`src/rtl/mem_bus_arbiter.sv`:
```
// Shares one downstream memory port between the fetch (ibus) and data (dbus) requesters.
// Define MEM_ARB_RR_EN for round-robin arbitration; otherwise dbus has fixed priority.
module mem_bus_arbiter #(
    parameter int ADDR_W = 64,
    parameter int DATA_W = 64,
    parameter int STRB_W = DATA_W / 8
) (
    input  logic              clk,
    input  logic              reset,

    input  logic              ireq_valid,
    input  logic [ADDR_W-1:0] ireq_addr,
    output logic              ireq_data_ok,
    output logic [DATA_W-1:0] ireq_rdata,

    input  logic              dreq_valid,
    input  logic [ADDR_W-1:0] dreq_addr,
    input  logic [2:0]        dreq_size,
    input  logic [STRB_W-1:0] dreq_strobe,
    input  logic [DATA_W-1:0] dreq_wdata,
    output logic              dreq_data_ok,
    output logic [DATA_W-1:0] dreq_rdata,

    output logic              oreq_valid,
    output logic              oreq_write,
    output logic [ADDR_W-1:0] oreq_addr,
    output logic [2:0]        oreq_size,
    output logic [STRB_W-1:0] oreq_strobe,
    output logic [DATA_W-1:0] oreq_wdata,
    input  logic              oresp_ok,
    input  logic [DATA_W-1:0] oresp_rdata
);

    typedef enum logic [1:0] {IDLE, BUSY, RESP} state_t;
    typedef enum logic [1:0] {OWN_NONE, OWN_IBUS, OWN_DBUS} owner_t;

    localparam logic [2:0] MSIZE4 = 3'd2;

    state_t state;
    owner_t owner;
    logic   grant_dbus;

`ifdef MEM_ARB_RR_EN
    // Set when dbus won the previous grant; on contention the other side goes next.
    logic last_grant_dbus;
    assign grant_dbus = dreq_valid && (!ireq_valid || !last_grant_dbus);
`else
    assign grant_dbus = dreq_valid;
`endif

    // NOTE: every register here, including the wide latched request and rdata
    // registers, is cleared by the synchronous reset so all outputs read 0 after it.
    always_ff @(posedge clk) begin
        if (reset) begin
            state        <= IDLE;
            owner        <= OWN_NONE;
            oreq_valid   <= 1'b0;
            oreq_write   <= 1'b0;
            oreq_addr    <= '0;
            oreq_size    <= '0;
            oreq_strobe  <= '0;
            oreq_wdata   <= '0;
            ireq_data_ok <= 1'b0;
            ireq_rdata   <= '0;
            dreq_data_ok <= 1'b0;
            dreq_rdata   <= '0;
`ifdef MEM_ARB_RR_EN
            last_grant_dbus <= 1'b0;
`endif
        end else begin
            ireq_data_ok <= 1'b0;
            dreq_data_ok <= 1'b0;
            case (state)
                IDLE: begin
                    if (ireq_valid || dreq_valid) begin
                        state      <= BUSY;
                        oreq_valid <= 1'b1;
                        if (grant_dbus) begin
                            owner       <= OWN_DBUS;
                            oreq_write  <= |dreq_strobe;
                            oreq_addr   <= dreq_addr;
                            oreq_size   <= dreq_size;
                            oreq_strobe <= dreq_strobe;
                            oreq_wdata  <= dreq_wdata;
                        end else begin
                            owner       <= OWN_IBUS;
                            oreq_write  <= 1'b0;
                            oreq_addr   <= ireq_addr;
                            oreq_size   <= MSIZE4;
                            oreq_strobe <= '0;
                            oreq_wdata  <= '0;
                        end
`ifdef MEM_ARB_RR_EN
                        last_grant_dbus <= grant_dbus;
`endif
                    end
                end
                BUSY: begin
                    // Requester inputs are deliberately not looked at here: a granted
                    // transaction cannot be altered or aborted.
                    if (oresp_ok) begin
                        state      <= RESP;
                        oreq_valid <= 1'b0;
                        if (owner == OWN_DBUS) begin
                            dreq_rdata   <= oresp_rdata;
                            dreq_data_ok <= 1'b1;
                        end else begin
                            ireq_rdata   <= oresp_rdata;
                            ireq_data_ok <= 1'b1;
                        end
                    end
                end
                RESP: begin
                    state <= IDLE;
                    owner <= OWN_NONE;
                end
                default: begin
                    state      <= IDLE;
                    owner      <= OWN_NONE;
                    oreq_valid <= 1'b0;
                end
            endcase
        end
    end

endmodule

```
`config.mk`:
```
export PLATFORM = asap7
export DESIGN_NAME = mem_bus_arbiter
export DESIGN_NICKNAME = d
export VERILOG_FILES = /design/src/rtl/mem_bus_arbiter.sv
export SDC_FILE = /design/constraint.sdc
export NUM_CORES = 1
export LEC_CHECK = 0
export BUFFER_PORTS_ARGS = -buffer_cell BUFx2_ASAP7_75t_R
export CAP_MARGIN = 0
export CORE_MARGIN = 1
export CORE_UTILIZATION = 30
export CORNER = WC
export DETAILED_ROUTE_END_ITERATION = 10
export PLACE_DENSITY = 0.53
export SYNTH_ARGS = -nofsm -noshare
export SYNTH_HDL_FRONTEND = slang
export SYNTH_SLANG_ARGS = --single-unit
export TNS_END_PERCENT = 5
```
`constraint.sdc`:
```
# times in ps, capacitances in fF
create_clock -name clk -period 481 [get_ports clk]
set_input_delay 96.2 -clock clk [delete_from_list [all_inputs] [get_ports clk]]
set_output_delay 96.2 -clock clk [all_outputs]
set_load 5 [all_outputs]
```
==> results of run 1 <==
worst max-delay path by stage:
stage / from / end / slack [ps] / cells after the start
after floorplan: state[1] / dreq_rdata[10] / 88 / 7
after global placement: oresp_ok / dreq_rdata[25] / 28 / 6
after detailed placement: oresp_ok / dreq_rdata[28] / 26 / 6
after CTS: state[1] / dreq_rdata[28] / 40 / 5
after global routing: state[1] / dreq_rdata[28] / 23 / 5
final: state[1] / dreq_rdata[28] / 42 / 5
cell usage after synthesis (all sizes together):
library cell and instances:
OAI21 1, AND3 4, OA21 2, BUF 238
AO21 68, AOI211 65, NAND2 130, OA211 191
AO221 1, OR5 2, NOR2 2, AO22 74
DFFHQN 275, AND4 2, AO32 1, OR4 1
AND2 78, OR2 1, INV 342
sequential cells by signal, summed over array words and instances (netlist names), 2 cells and up:
name	cells
dreq_rdata	64
oreq_addr	64
ireq_rdata	64
state	2
oreq_size	3
oreq_wdata	64
owner	2
oreq_strobe	8
cell type report:
class	count	area [um^2]	share of cell area
inverters	342	15.02	0.06825
multi-input cells	623	69.24	0.3147
repair buffers	573	43.05	0.1957
clock buffers	28	6.794	0.03088
flip-flops and latches	275	80.19	0.3644
clock inverters	2	0.4374	0.001988
well taps	182	5.307	0.02412
logic make-up (layout without fill, tap and decap cells):
family | count (synthesis) | after routing | synth area share
buf+inv | 580 | 945 | 0.1887
compound gates | 403 | 403 | 0.2709
flops | 275 | 275 | 0.4354
simple gates | 220 | 220 | 0.1050
power by group through the flow:
| stage | sequential, mW | combinational (mW) | clock (mW) |
|---|---|---|---|
| floorplan | 0.621 | 0.227 | 0 |
| global placement | 0.623 | 0.304 | 0 |
| detailed placement | 0.623 | 0.304 | 0 |
| CTS | 0.607 | 0.305 | 0.432 |
| global route | 0.608 | 0.317 | 0.449 |
| finish | 0.606 | 0.301 | 0.423 |
metal layers:
metal / vias to the layer above / part of all wire
M6: 0 / 0
M7: - / 0
M4: 283 / 0.18
M5: 0 / 0.053
M3: 966 / 0.41
M2: 6793 / 0.36
M1: 5325 / -
metrics by stage:
step / worst slack, ps / power, mW / hold WS [ps]
floorplan: 87.84 / 0.8481 / 82.47
global placement: 28.13 / 0.9269 / 85.12
detailed placement: 25.76 / 0.9266 / 84.61
CTS: 40.50 / 1.344 / 14.51
global route: 22.63 / 1.373 / 9.894
finish: 42.21 / 1.330 / 20.12
worst reg2reg max path, delay by kind of cell (launching register included):
kind / cells / stage delay [ps]
buffers and inverters: 2 / 106
AND/OR/NAND/NOR: 2 / 151
flip-flops: 1 / 112
AO/OA/AOI/OAI: 1 / 41
==> flow_summary.ini, run 1 <==
[setup_path]
reg2reg_setup_slack_ps = 42
timing.rr.end = dreq_rdata[28]
cp.required_ps = 579
critical_path_class = reg -> reg
path_delay_family = simple AND/OR/NAND/NOR gates
end_kind = flip-flop
start_kind = flip-flop
crit_fanout = 18
cp_slowest_cell = OR5x1
cp_num_buf_inv = 2
slowest_delay_ps = 123
r2r_cells = 5
cp_data_arrival_time_ps = 537
crit_path_cell_trace = INVx2 > OR5x1 > BUFx3 > NAND2x1 > OA211x2
r2r-start = state[1]

[finish]
final_common_cell = BUFx2
instances_no_fill = 2025
final_util = 0.3621
final_cell_mix = 552 x BUFx2, 340 x INVx1, 275 x DFFHQNx1
num-fill-cells = 2900
nets = 2105
n_antenna_cell = 0
area_growth_syn_to_layout_pct = 19.46
final_cell_area_um2 = 220.0
drive_gt1_frac = 0.4759

[route]
m2_length_um = 1767
vias = 13370
drt-pass1-iter-count = 4
dr_wl_m3_um = 1998
wl_um = 4931
vias_per_cell = 6.601
antenna_left = 0
routed-wl-m4_um = 904
drcViolationCount = 0
drtIter0Drc = 317
drt-wirelength-per-cell_um = 2.435

[placed_design]
post_dp_cell_area_um2 = 212.8
port_buffers = 542
place.gp.congestion = 0.5742
hpwl_um = 3672
dp.cells = 1995

[clock_network]
cts_buffer_depth = 3
postCtsSetupRepairBufs = 0
cts.repair.resized = 0
cts-root-buf = BUFx8
htreeDepth = 1
cts.sinks = 275
clk_latency_ps = 127
cts_buffers = 18
cts_tree = built
postCtsHoldBufs = 0
clk_pin_slew_ps = 25

[sta]
setup-violations-final = 0
fin_crit_sh = 0.9122
min_period_ps = 438.8
fmax_mhz = 2279
hold_violations = 0
drv_slew = 0
setup_tns_ps = 0
rsz0062_at_grt = no
fin_skew_ps = 12.97
max_slew_margin = 0.3081
worstMarginPinSlew_ps = 221.4

[synthesis]
synth_top_area_cell = DFFHQNx1
ys_seq_elements = 275
yosysSeqAreaShare = 0.4354
synth_cells = 1478
synth.avg_cell_area_um2 = 0.1246
synth_top_area_frac = 0.4354
synth_area_um2 = 184.2
syn_nets = 1750
yosys_warnings = 1
synth.distinct_cells = 24
yosys-top-cells-area = DFFHQNx1 44%, OA211x2 12%, INVx1 8.1%

[power_and_ir_drop]
powerDensity_nw_per_um2 = 6046
p_clk_frac = 0.318
seqPwrFrac = 0.456
p_sw_mw = 0.3817
swShare = 0.2869
vdd_drop_max_mv = 2.369
p_int_mw = 0.9458
combinationalPowerShare = 0.227
p_leak_nw = 2823

[floorplanning]
fp.dieW_um = 26.78
initial_core_util = 0.3031
rows = 91
die_y_um = 26.78
core-area_um2 = 607.7
die_area_um2 = 717.1
pin_count = 543

[flow_run]
maxCapViolations = 0

[global_route]
grt_usage = 0.07920
gr-usage-m3 = 0.1391
grt-busiest-layer = M2
use_m4 = 0.06706
first_global_vias = 12920
grt_pass1_wl_um = 7188
globalRouteOverflowTotal = 0
grtUsagem2 = 0.1644
grt_start_max_net_pins = 69

[worst_hold_path]
hold_end = dreq_rdata[23]
hp-class = in -> reg
min_from = oresp_rdata[23]
holdPathStages = 2

[status]
status = completed
(Power assumes the default switching activity.)
==> inputs of run 2 (changes only) <==
Settings changed: PLACE_DENSITY 0.53 to 0.51.
==> run 2 against run 1 <==
- clock skew is 1.1 ps lower
- final area is 0.44% higher
- first-iteration DRC count is 9.5% higher
- core utilization is 0.16 points higher
- wire length is 0.18% higher
- via count hardly changed
- clock-buffer cell count is 2 lower
- register-to-register slack hardly changed
- critical endpoint is now dreq_rdata[34]
- sequential power hardly changed
- critical path depth stayed put
==> flow_summary.ini, run 2 (synthesis gave the netlist of run 1 again) <==
[floorplanning]
die_area_um2 = 717.1
core-area_um2 = 607.7
pin_count = 543
die_y_um = 26.78
fp.dieW_um = 26.78
initial_core_util = 0.3031
rows = 91

[route]
antenna_left = 0
drt-pass1-iter-count = 4
drcViolationCount = 0
drt-wirelength-per-cell_um = 2.437
drtIter0Drc = 347
vias_per_cell = 6.591
wl_um = 4940
vias = 13360

[power_and_ir_drop]
p_sw_mw = 0.3866
vdd_drop_max_mv = 2.647
powerDensity_nw_per_um2 = 6118
swShare = 0.2859
finalPower_mw = 1.352
seqPwrFrac = 0.448
combinationalPowerShare = 0.225
p_leak_nw = 2843
p_clk_frac = 0.327
p_int_mw = 0.9627

[finish]
n_antenna_cell = 0
final_util = 0.3637
multi_input_area_um2 = 69.24
seqCellArea_um2 = 80.19
num-fill-cells = 2955
nets = 2106
final_cell_mix = 544 x BUFx2, 340 x INVx1, 275 x DFFHQNx1
drive_gt1_frac = 0.4764
area_growth_syn_to_layout_pct = 19.99
final_common_cell = BUFx2

[sta]
rsz0062_at_grt = no
min_period_ps = 439.2
fmax_mhz = 2277
max_slew_margin = 0.2795
hold_violations = 0
setup-violations-final = 0
fin_skew_ps = 11.89
fin_crit_sh = 0.9130
drv_slew = 0
worstMarginPinSlew_ps = 230.6
setup_tns_ps = 0

[placed_design]
hpwl_um = 3689
port_buffers = 542
place.gp.congestion = 0.5678

[clock_network]
cts_buffers = 18
cts.sinks = 275
clk_pin_slew_ps = 26
cts_tree = built
cts_buffer_depth = 3
cts.repair.resized = 0
postCtsSetupRepairBufs = 0
clk_latency_ps = 126
postCtsHoldBufs = 0
htreeDepth = 1
cts-root-buf = BUFx8

[setup_path]
crit_fanout = 30
cp.required_ps = 579
cp_data_arrival_time_ps = 537
start_kind = flip-flop
critical_path_class = reg -> reg
end_kind = flip-flop
r2r_cells = 5

[global_route]
first_global_vias = 13130
grt_usage = 0.07974
globalRouteOverflowTotal = 0
grt_pass1_wl_um = 7273
grt_start_max_net_pins = 77

[flow_run]
maxCapViolations = 0

[status]
status = completed

[worst_hold_path]
holdPathStages = 2
hp-class = in -> reg
run 2: cell type report:
type,count,area share
Sequential cell,275,0.3628
Multi-Input combinational cell,623,0.3133
Timing Repair Buffer,574,0.1971
Inverter,342,0.06795
Clock buffer,26,0.03193
Tap cell,182,0.02401
Clock inverter,5,0.002903
run 2: stage by stage:
stage                     instance area, um^2  hold WS [ps]  setup WS (ps)  std cells
after CTS                               221.0         11.92          35.52       2027
after floorplan                         184.2         82.47          87.84       1478
after global placement                  213.3         85.49          20.67       1996
final                                   221.0         18.15          41.84       2027
after global routing                    221.0         7.991          15.19       2027
after detailed placement                213.3         84.71          17.77       1996
run 2: power groups by stage:
stage | registers [mW] | clock network [mW] | logic [mW]
global route | 0.608 | 0.467 | 0.320
finish | 0.606 | 0.442 | 0.304
global placement | 0.623 | 0 | 0.306
CTS | 0.606 | 0.452 | 0.308
floorplan | 0.621 | 0 | 0.227
detailed placement | 0.623 | 0 | 0.307
run 2: per-layer routing:
layer | wire length, um | global-route usage | vias to the layer above
M1 | - | - | 5328
M2 | 1868 | 0.1742 | 6835
M3 | 1908 | 0.1331 | 900
M4 | 772 | 0.05511 | 295
M5 | 392 | 0.03544 | 2
M6 | 0 | 0 | 0
M7 | 0 | 0 | -
run 2: final timing paths:
kind	start	to	slack (ps)
min reg2reg	oreq_addr[46]	oreq_addr[46]	85
min	oresp_rdata[5]	dreq_rdata[5]	18
max reg2reg	state[1]	dreq_rdata[34]	42
max	state[1]	dreq_rdata[34]	42
run 2: critical path, cell delays in order (launching register included):
cell	delay [ps]
DFFHQNx1	110
INVx2	23
OR5x1	124
BUFx6f	71
NAND2x1	26
OA211x2	42
